`src/rtl/max30102_pkg.sv`:
```
// Shared constants, FSM state type and helpers for the MAX30102 FIFO reader.
package max30102_pkg;

    localparam logic [7:0] FIFO_WR_PTR = 8'h04;
    localparam logic [7:0] FIFO_RD_PTR = 8'h06;
    localparam logic [7:0] FIFO_DATA   = 8'h07;

    localparam int unsigned BYTES_PER_SAMPLE = 6;
    localparam int unsigned BYTES_PER_WORD   = 3;

    typedef enum logic [2:0] {
        StIdle,
        StRdWr,
        StRdRd,
        StCalc,
        StRdSmp,
        StEmit,
        StErr
    } state_e;

    // The sensor FIFO is 32 deep; pointers wrap in 5 bits, so equal pointers read as empty.
    function automatic logic [4:0] fifo_count(input logic [4:0] wr_ptr, input logic [4:0] rd_ptr);
        return wr_ptr - rd_ptr;
    endfunction

endpackage

```
`src/rtl/max30102_fifo_reader_if.sv`:
```
// Register-read handshake between the FIFO reader and the shared byte-level I2C master.
interface max30102_fifo_reader_if;

    logic       i2c_start;
    logic [7:0] i2c_reg;
    logic [2:0] i2c_len;
    logic       i2c_busy;
    logic       i2c_rx_valid;
    logic [7:0] i2c_rx_data;
    logic       i2c_done;
    logic       i2c_err;

    modport master (
        output i2c_start,
        output i2c_reg,
        output i2c_len,
        input  i2c_busy,
        input  i2c_rx_valid,
        input  i2c_rx_data,
        input  i2c_done,
        input  i2c_err
    );

    modport slave (
        input  i2c_start,
        input  i2c_reg,
        input  i2c_len,
        output i2c_busy,
        output i2c_rx_valid,
        output i2c_rx_data,
        output i2c_done,
        output i2c_err
    );

endinterface

```
`src/rtl/ppg_sample_unpack.sv`:
```
// Collects the six bytes of one FIFO sample (red then IR, MSB first) into two words
// and counts the bytes received since the last clear.
module ppg_sample_unpack
    import max30102_pkg::*;
#(
    parameter int unsigned DATA_WIDTH = 18
) (
    input  logic                  clk,
    input  logic                  rst_n,
    input  logic                  clear,
    input  logic                  byte_valid,
    input  logic [7:0]            byte_data,
    output logic [DATA_WIDTH-1:0] red_word,
    output logic [DATA_WIDTH-1:0] ir_word,
    output logic [2:0]            byte_cnt,
    output logic                  full
);

    logic [DATA_WIDTH-1:0] red_q;
    logic [DATA_WIDTH-1:0] ir_q;
    logic [2:0]            cnt_q;

    assign full = (cnt_q == 3'(BYTES_PER_SAMPLE));

    // Only the low DATA_WIDTH bits of each 24-bit word are kept: after three byte shifts
    // every older bit has fallen off the top, which is the same as masking the full word.
    always_ff @(posedge clk or negedge rst_n) begin
        if (!rst_n) begin
            red_q <= '0;
            ir_q  <= '0;
            cnt_q <= '0;
        end else if (clear) begin
            red_q <= '0;
            ir_q  <= '0;
            cnt_q <= '0;
        end else if (byte_valid && !full) begin
            if (cnt_q < 3'(BYTES_PER_WORD)) begin
                red_q <= DATA_WIDTH'({red_q, byte_data});
            end else begin
                ir_q <= DATA_WIDTH'({ir_q, byte_data});
            end
            cnt_q <= cnt_q + 3'd1;
        end
    end

    assign red_word = red_q;
    assign ir_word  = ir_q;
    assign byte_cnt = cnt_q;

endmodule

```
`src/rtl/max30102_fifo_reader.sv`:
```
// Polls the MAX30102 FIFO pointers over the shared I2C master, bursts out each pending
// sample and emits one valid pulse per red/IR pair.
module max30102_fifo_reader
    import max30102_pkg::*;
#(
    parameter int unsigned DATA_WIDTH     = 18,
    parameter int unsigned POLL_CYCLES    = 500000,
    parameter int unsigned TIMEOUT_CYCLES = 100000
) (
    input  logic                   clk,
    input  logic                   rst_n,
    input  logic                   i_enable,
    max30102_fifo_reader_if.master i2c,
    output logic                   o_data_valid,
    output logic [DATA_WIDTH-1:0]  o_red_data,
    output logic [DATA_WIDTH-1:0]  o_ir_data,
    output logic [7:0]             o_err_cnt,
    output logic                   o_busy
);

    localparam int unsigned PW = $clog2(POLL_CYCLES + 1);
    localparam int unsigned TW = $clog2(TIMEOUT_CYCLES + 1);

    state_e                state_q;
    logic [PW-1:0]         poll_q;
    logic [TW-1:0]         tmo_q;
    logic [4:0]            wr_ptr_q;
    logic [4:0]            rd_ptr_q;
    logic [4:0]            remaining_q;
    logic                  start_q;
    logic [7:0]            reg_q;
    logic [2:0]            len_q;
    logic                  valid_q;
    logic [DATA_WIDTH-1:0] red_q;
    logic [DATA_WIDTH-1:0] ir_q;
    logic [7:0]            err_cnt_q;
    logic                  busy_q;

    logic [DATA_WIDTH-1:0] unpack_red;
    logic [DATA_WIDTH-1:0] unpack_ir;
    logic [2:0]            unpack_cnt;
    logic                  unpack_full;

    logic                  poll_hit;
    logic                  tmo_hit;
    logic                  enough_bytes;
    logic                  txn_fail;
    logic [4:0]            n_samples;

    // Byte capture restarts with every issued read; start_q is high on each RD_* entry cycle.
    ppg_sample_unpack #(
        .DATA_WIDTH(DATA_WIDTH)
    ) u_unpack (
        .clk       (clk),
        .rst_n     (rst_n),
        .clear     (start_q),
        .byte_valid(i2c.i2c_rx_valid),
        .byte_data (i2c.i2c_rx_data),
        .red_word  (unpack_red),
        .ir_word   (unpack_ir),
        .byte_cnt  (unpack_cnt),
        .full      (unpack_full)
    );

    assign poll_hit     = (poll_q == PW'(POLL_CYCLES - 1));
    assign tmo_hit      = (tmo_q == TW'(TIMEOUT_CYCLES - 1));
    assign enough_bytes = (state_q == StRdSmp) ? unpack_full : (unpack_cnt != 3'd0);
    assign n_samples    = fifo_count(wr_ptr_q, rd_ptr_q);
    // An error pulse beats a simultaneous done; a short read counts as a failure too.
    assign txn_fail     = i2c.i2c_err || (i2c.i2c_done && !enough_bytes) ||
                          (!i2c.i2c_done && tmo_hit);

    always_ff @(posedge clk or negedge rst_n) begin
        if (!rst_n) begin
            state_q     <= StIdle;
            poll_q      <= '0;
            tmo_q       <= '0;
            wr_ptr_q    <= '0;
            rd_ptr_q    <= '0;
            remaining_q <= '0;
            start_q     <= 1'b0;
            reg_q       <= '0;
            len_q       <= '0;
            valid_q     <= 1'b0;
            red_q       <= '0;
            ir_q        <= '0;
            err_cnt_q   <= '0;
            busy_q      <= 1'b0;
        end else begin
            start_q <= 1'b0;
            valid_q <= 1'b0;
            unique case (state_q)
                StIdle: begin
                    if (i_enable) begin
                        if (!poll_hit) begin
                            poll_q <= poll_q + PW'(1);
                        end else if (!i2c.i2c_busy) begin
                            poll_q  <= '0;
                            state_q <= StRdWr;
                            busy_q  <= 1'b1;
                            start_q <= 1'b1;
                            reg_q   <= FIFO_WR_PTR;
                            len_q   <= 3'd1;
                            tmo_q   <= '0;
                        end
                    end
                end
                StRdWr, StRdRd, StRdSmp: begin
                    tmo_q <= tmo_q + TW'(1);
                    if (i2c.i2c_rx_valid && state_q == StRdWr) begin
                        wr_ptr_q <= i2c.i2c_rx_data[4:0];
                    end
                    if (i2c.i2c_rx_valid && state_q == StRdRd) begin
                        rd_ptr_q <= i2c.i2c_rx_data[4:0];
                    end
                    if (txn_fail) begin
                        state_q <= StErr;
                        if (err_cnt_q != 8'hFF) begin
                            err_cnt_q <= err_cnt_q + 8'd1;
                        end
                    end else if (i2c.i2c_done) begin
                        if (state_q == StRdSmp) begin
                            state_q <= StEmit;
                            valid_q <= 1'b1;
                            red_q   <= unpack_red;
                            ir_q    <= unpack_ir;
                        end else if (!i_enable) begin
                            state_q <= StIdle;
                            busy_q  <= 1'b0;
                        end else if (state_q == StRdWr) begin
                            state_q <= StRdRd;
                            start_q <= 1'b1;
                            reg_q   <= FIFO_RD_PTR;
                            len_q   <= 3'd1;
                            tmo_q   <= '0;
                        end else begin
                            state_q <= StCalc;
                        end
                    end
                end
                StCalc: begin
                    if (n_samples == 5'd0 || !i_enable) begin
                        state_q <= StIdle;
                        busy_q  <= 1'b0;
                    end else begin
                        remaining_q <= n_samples;
                        state_q     <= StRdSmp;
                        start_q     <= 1'b1;
                        reg_q       <= FIFO_DATA;
                        len_q       <= 3'(BYTES_PER_SAMPLE);
                        tmo_q       <= '0;
                    end
                end
                StEmit: begin
                    if (remaining_q != 5'd1 && i_enable) begin
                        remaining_q <= remaining_q - 5'd1;
                        state_q     <= StRdSmp;
                        start_q     <= 1'b1;
                        reg_q       <= FIFO_DATA;
                        len_q       <= 3'(BYTES_PER_SAMPLE);
                        tmo_q       <= '0;
                    end else begin
                        remaining_q <= '0;
                        state_q     <= StIdle;
                        busy_q      <= 1'b0;
                    end
                end
                StErr: begin
                    remaining_q <= '0;
                    state_q     <= StIdle;
                    busy_q      <= 1'b0;
                end
                default: begin
                    state_q <= StIdle;
                    busy_q  <= 1'b0;
                end
            endcase
        end
    end

    assign i2c.i2c_start = start_q;
    assign i2c.i2c_reg   = reg_q;
    assign i2c.i2c_len   = len_q;
    assign o_data_valid  = valid_q;
    assign o_red_data    = red_q;
    assign o_ir_data     = ir_q;
    assign o_err_cnt     = err_cnt_q;
    assign o_busy        = busy_q;

endmodule
```
`src/flat_wrapper.sv`:
```
// flat-port wrapper written by rule: the top's interface ports become plain ports
module max30102_fifo_reader_flat import max30102_pkg::*;
#(
    parameter int unsigned DATA_WIDTH     = 18,
    parameter int unsigned POLL_CYCLES    = 500000,
    parameter int unsigned TIMEOUT_CYCLES = 100000
)
  (clk, rst_n, i_enable, o_data_valid, o_red_data, o_ir_data, o_err_cnt, o_busy, i2c_i2c_start, i2c_i2c_reg, i2c_i2c_len, i2c_i2c_busy, i2c_i2c_rx_valid, i2c_i2c_rx_data, i2c_i2c_done, i2c_i2c_err);
  max30102_fifo_reader_if i2c_i ();
  input  logic clk;
  input  logic rst_n;
  input  logic i_enable;
  output logic o_data_valid;
  output logic [DATA_WIDTH-1:0] o_red_data;
  output logic [DATA_WIDTH-1:0] o_ir_data;
  output logic [7:0] o_err_cnt;
  output logic o_busy;
  output wire logic [$bits(i2c_i.i2c_start)-1:0] i2c_i2c_start;
  output wire logic [$bits(i2c_i.i2c_reg)-1:0] i2c_i2c_reg;
  output wire logic [$bits(i2c_i.i2c_len)-1:0] i2c_i2c_len;
  input wire logic [$bits(i2c_i.i2c_busy)-1:0] i2c_i2c_busy;
  input wire logic [$bits(i2c_i.i2c_rx_valid)-1:0] i2c_i2c_rx_valid;
  input wire logic [$bits(i2c_i.i2c_rx_data)-1:0] i2c_i2c_rx_data;
  input wire logic [$bits(i2c_i.i2c_done)-1:0] i2c_i2c_done;
  input wire logic [$bits(i2c_i.i2c_err)-1:0] i2c_i2c_err;
  assign i2c_i2c_start = i2c_i.i2c_start;
  assign i2c_i2c_reg = i2c_i.i2c_reg;
  assign i2c_i2c_len = i2c_i.i2c_len;
  assign i2c_i.i2c_busy = i2c_i2c_busy;
  assign i2c_i.i2c_rx_valid = i2c_i2c_rx_valid;
  assign i2c_i.i2c_rx_data = i2c_i2c_rx_data;
  assign i2c_i.i2c_done = i2c_i2c_done;
  assign i2c_i.i2c_err = i2c_i2c_err;
  max30102_fifo_reader #(.DATA_WIDTH(DATA_WIDTH), .POLL_CYCLES(POLL_CYCLES), .TIMEOUT_CYCLES(TIMEOUT_CYCLES)) u_core (.clk(clk), .rst_n(rst_n), .i_enable(i_enable), .i2c(i2c_i), .o_data_valid(o_data_valid), .o_red_data(o_red_data), .o_ir_data(o_ir_data), .o_err_cnt(o_err_cnt), .o_busy(o_busy));
endmodule
```
`config.mk`:
```
export PLATFORM = asap7
export DESIGN_NAME = max30102_fifo_reader_flat
export DESIGN_NICKNAME = d
export VERILOG_FILES = /design/src/rtl/max30102_pkg.sv /design/src/rtl/max30102_fifo_reader_if.sv /design/src/rtl/ppg_sample_unpack.sv /design/src/rtl/max30102_fifo_reader.sv /design/src/flat_wrapper.sv
export SDC_FILE = /design/constraint.sdc
export NUM_CORES = 1
export LEC_CHECK = 0
export BUFFER_PORTS_ARGS = -buffer_cell BUFx2_ASAP7_75t_R
export CAP_MARGIN = 10
export CELL_PAD_IN_SITES_DETAIL_PLACEMENT = 2
export CELL_PAD_IN_SITES_GLOBAL_PLACEMENT = 2
export CORE_ASPECT_RATIO = 0.9
export CORE_MARGIN = 1.2
export CORE_UTILIZATION = 45
export CORNER = BC
export DETAILED_ROUTE_END_ITERATION = 16
export HOLD_SLACK_MARGIN = 8.0
export PLACE_DENSITY_LB_ADDON = 0.1
export SETUP_SLACK_MARGIN = 10.0
export SYNTH_ARGS = -nofsm -noshare
export SYNTH_HDL_FRONTEND = slang
export SYNTH_SLANG_ARGS = --single-unit
```
`constraint.sdc`:
```
# times in ps, capacitances in fF
create_clock -name clk -period 430 [get_ports clk]
set_input_delay 43 -clock clk [delete_from_list [all_inputs] [get_ports clk]]
set_output_delay 43 -clock clk [all_outputs]
set_load 0.5 [all_outputs]
```
* Word level (Yosys, flattened, before mapping) *
Cells that the tools add are included.

storage, ports and cells
  latch bits = 0
  output and inout bits = 58
  logic and storage cells = 165
  memories kept = 0
  memory bits (read-only) = 0
  register bits after elaboration = 151
  bits in writable memories = 0
  input port bits = 15

operators by class
  divide/modulo/power cells = 0
  equality and inequality tests = 27
  $mul = 0
  muxes and demuxes = 80
  add/subtract/negate cells = 6
  bitwise operators = 1
  shift-type cells = 0
  reduce and logical (&&, ||, !) cells = 33
  $lt $le $gt $ge = 1

operators with widths
  operator                 number
  $mux W17                 10
  $mux W18                 6
  $mux W8                  10
  $pmux W17 S4             1
  $mux W3                  18
  $mux W19                 2
  $pmux W8 S4              1
  $mux W1                  25
  $pmux W3 S4              2
  $ne A2 B2 Y1 const B     10
  $add A19 B1 Y19 const B  1
  $eq A19 B19 Y1 const B   1
  $add A17 B1 Y17 const B  1
  $eq A17 B17 Y1 const B   1
  $pmux W5 S3              1
  $eq A3 B3 Y1 const B     4
  $reduce_and A11 Y1       1
  $mux W5                  2
  $ne A2 B1 Y1 const B     5
  $reduce_and A2 Y1        5
  $reduce_and A9 Y1        1
  $add A8 B1 Y8 const B    1
  $ne A8 B8 Y1 const B     1
  $pmux W1 S4              2
  21 further kinds         36

* Logic depth before layout (Yosys ltp) *
Gate-level depths: netlist of the first run.

  depth after elaboration = 8
  mapped depth = 11
  gate-level depth less buffers = 10

* By module *
A second synthesis of the first run with hierarchy kept.

second synthesis, totals
  cells, all modules = 760
  area total of the unflattened synthesis = 109.802 sq um

by module, submodules not included
  module                times used  cells an instance  area each (sq um)  seq. area each (sq um)
  max30102_fifo_reader  1           598                84.141             39.803
  ppg_sample_unpack     1           162                25.661             14.784

* Worst setup path after synthesis of the first run *
No wires, ideal clock.

  kind = reg2reg
  from = register u_core.rd_ptr_q[0]
  to = register u_core.tmo_q[1]
  buffers on the path = 1
  slack = 131.6 ps
  library setup time = 14.8 ps
  period minus slack after synthesis = 298.4 ps
  required time = 415.2 ps
  arrival = 283.7 ps
  cell stages (with the launch flop) = 12
  cells stage by stage = DFFASRHQNx1 > INVx1 > AND2x2 > FAx1 > XNOR2x1 > XNOR2x2 > OR3x1 > OR2x2 > OA33x2 > BUFx3 > NAND2x2 > OA31x2

between the ends
  word-level cells in the longest chain between the ends = 5

ends and longest elaborated chain
  what                         line                         RTL
  start, declared              max30102_fifo_reader.sv:28   logic [4:0] rd_ptr_q;
  start signal, assigned       max30102_fifo_reader.sv:114  rd_ptr_q <= i2c.i2c_rx_data[4:0];
  $sub A5 B5 Y5                max30102_pkg.sv:23           return wr_ptr - rd_ptr;
  $logic_not A5 Y1             max30102_fifo_reader.sv:142  if (n_samples == 5'd0 || !i_enable) begin
  $logic_or A1 B1 Y1           max30102_fifo_reader.sv:142
  $ne A2 B2 Y1 (no line)       n/a
  $reduce_and A6 Y1 (no line)  n/a
  end signal, assigned         max30102_fifo_reader.sv:109  tmo_q <= tmo_q + TW'(1);
  end, declared                max30102_fifo_reader.sv:26   logic [TW-1:0] tmo_q;

No other way between the ends.
A chain may end at the register's enable or synchronous reset.

* Final worst setup path of the first run *
  from = register u_core.rd_ptr_q[0]
  to = register u_core.tmo_q[4]

Same word-level chain as after synthesis.

==> reports/results.tsv, run 1 <==
metric	value	unit
status	finished clean	
synth.yosys.seq_area_share	0.500	
min_from	i2c_i2c_rx_data[2]	
drt_pass1_iterations	3	
synth_common_cells	144 x DFFASRHQNx1_ASAP7_75t_R, 111 x INVx1_ASAP7_75t_R, 92 x NAND2x1_ASAP7_75t_R	
replace_congestion	0.536	
holdBufCountCts	12	
largest_register_ff_count	19	
synth_async_sr_flop_share	1.00	
tritoncts_clock_tree	built	
grt_setup_unrepaired	false	
cp_endpoint_kind	register	
cts.htree.levels	4	
die-width	18.8	µm
rr_startpoint	u_core.rd_ptr_q[0]$_DFFE_PN0P_	
arrival_worst_endpoint	369	ps
detailroute.via_count	7404	
grt_pass1_wl	3890	µm
fp.dieArea	323	µm²
insertion_delay	64	ps
pins_over_their_slew_limit	0	
synth.ff_latch_count	144	
setup-violations-final	0	
numClockSinks	144	
initial_util	0.457	
area.growth.synth_to_final	18.2	%
power-per-cell-area	22700	nW/µm²
final_critical_path_setup_slack	109	ps
worst_r2r_path_depth	10	
vdd.ir_drop.worst	0.00835	V
type_of_the_worst_setup_path	reg -> reg	
timing.fmax	3120	MHz
syn_inst	742	
post-synth-top-area-cell	DFFASRHQNx1_ASAP7_75t_R	
grt_util_all_layers	0.0910	
min_path_cells	3	
share_of_layout_cells_above_drive_strength_1	0.297	
crit_fanout	10	
numCtsBuffers	17	
synthesis.area_per_instance	0.147	µm²
power	2.92	mW
io-pin-count	73	
drt_first_iter_violations	103	
post-route-cell-area	129	µm²
grt.overflow.total	0	
floorplan.die.height	17.2	µm
viasPerCell	6.87	
finalHoldViolCount	0	
ctsLongestPathBuffers	2	
critPathRequiredTime	478	ps
cts_resized	0	
drv_cap	0	
placement.setup.worst_slack	111	ps
final_util	0.540	
dpl_cell_area	122	µm²
worst_setup_path_startpoint	u_core.rd_ptr_q[0]$_DFFE_PN0P_	
worst_max_slew_margin_expressed_relative_to_the_limit	0.448	
worst_hold_path_type	in -> reg	
final.period_utilization	0.746	
synth.distinct_cells	39	
wl	2400	µm
fin_nets	973	
post_cts.repair.setup_buffers	0	
placement_rows	54	
synthMostInstantiatedCell	DFFASRHQNx1_ASAP7_75t_R	
final_total_negative_setup_slack	0	ps
timing.clock.skew	4.82	ps
critical_path.startpoint_type	register	
period_minus_slack	321	ps
port_buffers	67	
tightest_slew	177	ps
cts.clk_slew.worst_paths	13	ps
synth_ff_type	DFFASRHQNx1_ASAP7_75t_R	
synthDominantCellAreaShare	0.500	
grt_max_degree	57	
synth_area_leaders	DFFASRHQNx1_ASAP7_75t_R 50%, NAND2x1_ASAP7_75t_R 7.4%, OA21x2_ASAP7_75t_R 5.1%, INVx1_ASAP7_75t_R 4.5%, OA211x2_ASAP7_75t_R 4.2%	
detail_route.wl_per_cell	2.23	µm
postRouteAntennaNets	0	
drc_errors	0	
post-dp-hpwl	1690	µm
ys.warnings.count	1	
top_register	u_core.poll_q	
clockRootBuffer	BUFx4_ASAP7_75t_R	
static_leakage	61.8	nW
synthesis.area	109	µm²
first_global_vias	7390	
fp.coreArea	239	µm²
antennaDiodeCount	0	
## per-stage QoR
stage,hold slack [ps],std cells
after floorplan,26.1,889
after global placement,39.7,1033
after detailed placement,40.5,1034
after CTS,9.69,1078
after global routing,8.92,1078
final,10.4,1078
## cells in the final DEF, fill, tap and decap left out, types with 5 or more instances in the layout
cell type / n
DFFASRHQNx1_ASAP7_75t_R: 144
XNOR2x2_ASAP7_75t_R: 9
AOI21x1_ASAP7_75t_R: 7
OA211x2_ASAP7_75t_R: 39
NOR2x1_ASAP7_75t_R: 32
AO32x1_ASAP7_75t_R: 7
AO22x1_ASAP7_75t_R: 9
OR5x1_ASAP7_75t_R: 8
OA31x2_ASAP7_75t_R: 5
OR3x1_ASAP7_75t_R: 28
OA21x2_ASAP7_75t_R: 55
OAI21x1_ASAP7_75t_R: 17
XOR2x2_ASAP7_75t_R: 17
AO21x1_ASAP7_75t_R: 33
BUFx2_ASAP7_75t_R: 79
AND2x2_ASAP7_75t_R: 21
NAND2x1_ASAP7_75t_R: 92
INVx1_ASAP7_75t_R: 111
AND4x1_ASAP7_75t_R: 13
OR2x2_ASAP7_75t_R: 15
INVx5_ASAP7_75t_R: 8
TIEHIx1_ASAP7_75t_R: 144
AND3x1_ASAP7_75t_R: 11
BUFx10_ASAP7_75t_R: 16
OR4x1_ASAP7_75t_R: 8
TIELOx1_ASAP7_75t_R: 5
## report_power, final
part / switching [mW] / total (mW) / leakage [nW] / internal (mW)
combinational: 0.606 / 1.31 / 40.3 / 0.704
sequential: 0.251 / 1.11 / 17.0 / 0.862
clock: 0.248 / 0.500 / 4.60 / 0.252
## worst max-delay path, cell delays in order (launching register included)
cell                     delay [ps]
DFFASRHQNx1_ASAP7_75t_R          49
INVx1_ASAP7_75t_R                10
AND2x2_ASAP7_75t_R               17
FAx1_ASAP7_75t_R                 40
XNOR2x1_ASAP7_75t_R              24
XNOR2x2_ASAP7_75t_R              28
OR3x1_ASAP7_75t_R                22
OR2x2_ASAP7_75t_R                20
OA33x2_ASAP7_75t_R               40
NAND2x2_ASAP7_75t_R              25
OA31x2_ASAP7_75t_R               26
## kinds of logic after synthesis
family | count (synthesis) | synth area share
and+or+nand+nor | 235 | 0.196
AOI/OAI and AO/OA | 185 | 0.191
buffers and inverters | 147 | 0.0690
DFF | 144 | 0.500
xor gates and xnor gates | 28 | 0.0414
other | 2 | 0.000802
adders and majority gates | 1 | 0.00187
## routing by layer
metal | global-route usage | vias to the layer above | wire (µm)
M1 | - | 2746 | -
M2 | 0.204 | 4346 | 933
M3 | 0.199 | 266 | 1300
M4 | 0.0232 | 44 | 131
M5 | 0.0140 | 2 | 35
M6 | 0 | 0 | 0
M7 | 0 | - | 0
## layout make-up
class,count,area (µm²)
tap,108,3.15
clock buffer,18,3.44
inverter,111,4.86
clock inverter,14,2.80
sequential,144,54.6
multi-input combinational,449,46.9
tie,149,6.52
fill,1595,110
timing repair buffer,85,6.65
## final timing paths
kind / end / slack, ps
max: u_core.tmo_q[4]$_DFFE_PN0P_ / 109
min: u_core.rd_ptr_q[2]$_DFFE_PN0P_ / 10
max reg2reg: u_core.tmo_q[4]$_DFFE_PN0P_ / 109
min reg2reg: u_core.i2c.i2c_reg[0]$_DFFE_PN0P_ / 40
max in group asynchronous: u_core.u_unpack.red_word[7]$_DFFE_PN0P_ / 345
min in group asynchronous: u_core.u_unpack.ir_word[10]$_DFFE_PN0P_ / 20
(Power assumes the default switching activity.)
==> run 2: changes to the inputs <==
- CORE_UTILIZATION: 45 -> 37
- clock period: 430 -> 270 ps (I/O delays scaled with it)
==> reports/results.tsv, run 2 (synthesized netlist as in run 1, its figures left out) <==
metric	value	unit
final_critical_path_setup_slack	-15.7	ps
cp_endpoint_kind	register	
min_from	i2c_i2c_busy	
grt_pass1_wl	4000	µm
area.growth.synth_to_final	22.7	%
initial_util	0.380	
first_global_vias	7769	
ctsLongestPathBuffers	2	
pins_over_their_slew_limit	0	
period_minus_slack	286	ps
numClockSinks	144	
final_cell_mix	144 x DFFASRHQNx1_ASAP7_75t_R, 144 x TIEHIx1_ASAP7_75t_R, 111 x INVx1_ASAP7_75t_R, 99 x BUFx2_ASAP7_75t_R, 91 x NAND2x1_ASAP7_75t_R	
grt_setup_unrepaired	true	
timing.clock.skew	6.56	ps
rr_startpoint	u_core.rd_ptr_q[0]$_DFFE_PN0P_	
antennaDiodeCount	0	
viasPerCell	6.63	
critPathRequiredTime	317	ps
postRouteAntennaNets	0	
placement_rows	59	
type_of_the_worst_setup_path	reg -> reg	
clockRootBuffer	BUFx4_ASAP7_75t_R	
top_register	u_core.poll_q	
crit_fanout	8	
worst_r2r_path_depth	10	
critical_path.startpoint_type	register	
wl	2490	µm
drv_cap	0	
numCtsBuffers	17	
worstHoldEndpoint	u_core.i2c.i2c_reg[0]$_DFFE_PN0P_	
largest_register_ff_count	19	
static_leakage	66.5	nW
final.period_utilization	1.06	
comb_power_share	0.480	
share_of_layout_cells_above_drive_strength_1	0.341	
min_path_cells	4	
worst_max_slew_margin_expressed_relative_to_the_limit	0.456	
io-pin-count	73	
switching_share	0.369	
failed_checks	setup timing	
grt_util_all_layers	0.0813	
floorplan.die.height	18.7	µm
p_seq_frac	0.354	
internal_power	3.04	mW
final_util	0.466	
die-width	20.5	µm
setup-violations-final	18	
total_switching_power	1.78	mW
status	complete, but fails checks	
fp.coreArea	287	µm²
drt_pass1_iterations	4	
placement.setup.worst_slack	-15.1	ps
finalHoldViolCount	0	
post-dp-hpwl	1800	µm
grt.overflow.total	0	
share_clk_of_total_power	0.166	
fillcell_total	1809	
worst_hold_path_type	in -> reg	
drc_errors	0	
port_buffers	67	
detailroute.via_count	7580	
insertion_delay	65	ps
timing.fmax	3500	MHz
cts.clk_slew.worst_paths	13	ps
replace_congestion	0.542	
tightest_slew	174	ps
fin_nets	1029	
tritoncts_clock_tree	built	
drt_first_iter_violations	159	
cts.htree.levels	4	
layout.area.seq	54.6	µm²
r2r_end	u_core.tmo_q[4]$_DFFE_PN0P_	
detail_route.wl_per_cell	2.18	µm
power	4.82	mW
fp.dieArea	383	µm²
grt_max_degree	43	
vdd.ir_drop.worst	0.00828	V
multi_input_area	47.1	µm²
setup.reg_to_reg.worst_slack	-16	ps
power-per-cell-area	36000	nW/µm²
arrival_worst_endpoint	333	ps
-- run 2: cell types whose count changed in the layout (fill, tap and decap cells not counted), sizes merged --
cell     delta
CKINVDC     -1
BUF        +57
-- run 2: layout make-up --
type,count,area share
flip-flops and latches,144,0.408
well taps,118,0.0257
clock buffers,19,0.0275
multi-input cells,449,0.352
clock inverters,13,0.0180
repair buffers,141,0.0841
inverters,111,0.0363
tie cells,149,0.0487
-- run 2: critical path, cell delays in order, from the launching register on --
cell	delay, ps
DFFASRHQNx1_ASAP7_75t_R	44
INVx1_ASAP7_75t_R	11
AND2x2_ASAP7_75t_R	18
FAx1_ASAP7_75t_R	24
XNOR2x1_ASAP7_75t_R	21
XNOR2x2_ASAP7_75t_R	27
OR3x1_ASAP7_75t_R	22
OR2x2_ASAP7_75t_R	19
OA33x2_ASAP7_75t_R	35
NAND2x2_ASAP7_75t_R	21
OA31x2_ASAP7_75t_R	25
-- run 2: what timing repair did --
action,CTS,global route
pin swaps,11,7
gates resized for setup,4,2
hold buffers,32,0
setup buffers,5,2
setup endpoints to repair,26,29
endpoints found under the hold margin,68,0
-- run 2: worst max-delay path by stage --
stage,start,end,slack (ps),depth (start not counted)
final,u_core.rd_ptr_q[0]$_DFFE_PN0P_,u_core.tmo_q[4]$_DFFE_PN0P_,-16,10
after detailed placement,u_core.rd_ptr_q[0]$_DFFE_PN0P_,u_core.tmo_q[4]$_DFFE_PN0P_,-15,11
after floorplan,u_core.rd_ptr_q[0]$_DFFE_PN0P_,u_core.tmo_q[1]$_DFFE_PN0P_,-25,11
after global placement,u_core.rd_ptr_q[0]$_DFFE_PN0P_,u_core.tmo_q[4]$_DFFE_PN0P_,-9,11
after CTS,u_core.rd_ptr_q[0]$_DFFE_PN0P_,u_core.tmo_q[16]$_DFFE_PN0P_,-15,10
after global routing,u_core.rd_ptr_q[0]$_DFFE_PN0P_,u_core.tmo_q[9]$_DFFE_PN0P_,-25,10
-- run 2: metal layers --
metal  vias up  wire, µm  share of wire  GRT usage
M4          53       115          0.046     0.0182
M7           -         0              0          0
M5           0        43          0.017     0.0154
M2        4449      1020           0.41      0.183
M1        2859         -              -          -
M3         219      1310           0.52      0.178
M6           0         0              0          0
-- run 2: power by group through the flow --
stage	logic [mW]	clock network, mW	registers [mW]
2_1_floorplan	1.79	0	1.68
3_3_place_gp	2.20	0	1.72
3_5_place_dp	2.24	0	1.73
4_1_cts	2.32	0.815	1.71
5_1_grt	2.44	0.840	1.73
6_report	2.32	0.802	1.71
-- run 2: through the flow --
step	instances	TNS [ps]	area [µm²]	hold WS, ps
global route	1144	-393	134	8.22
detailed placement	1074	-191	125	40.8
global placement	1074	-86.2	125	40.3
finish	1144	-184	134	9.98
floorplan	889	-289	116	10.1
CTS	1143	-166	134	8.69
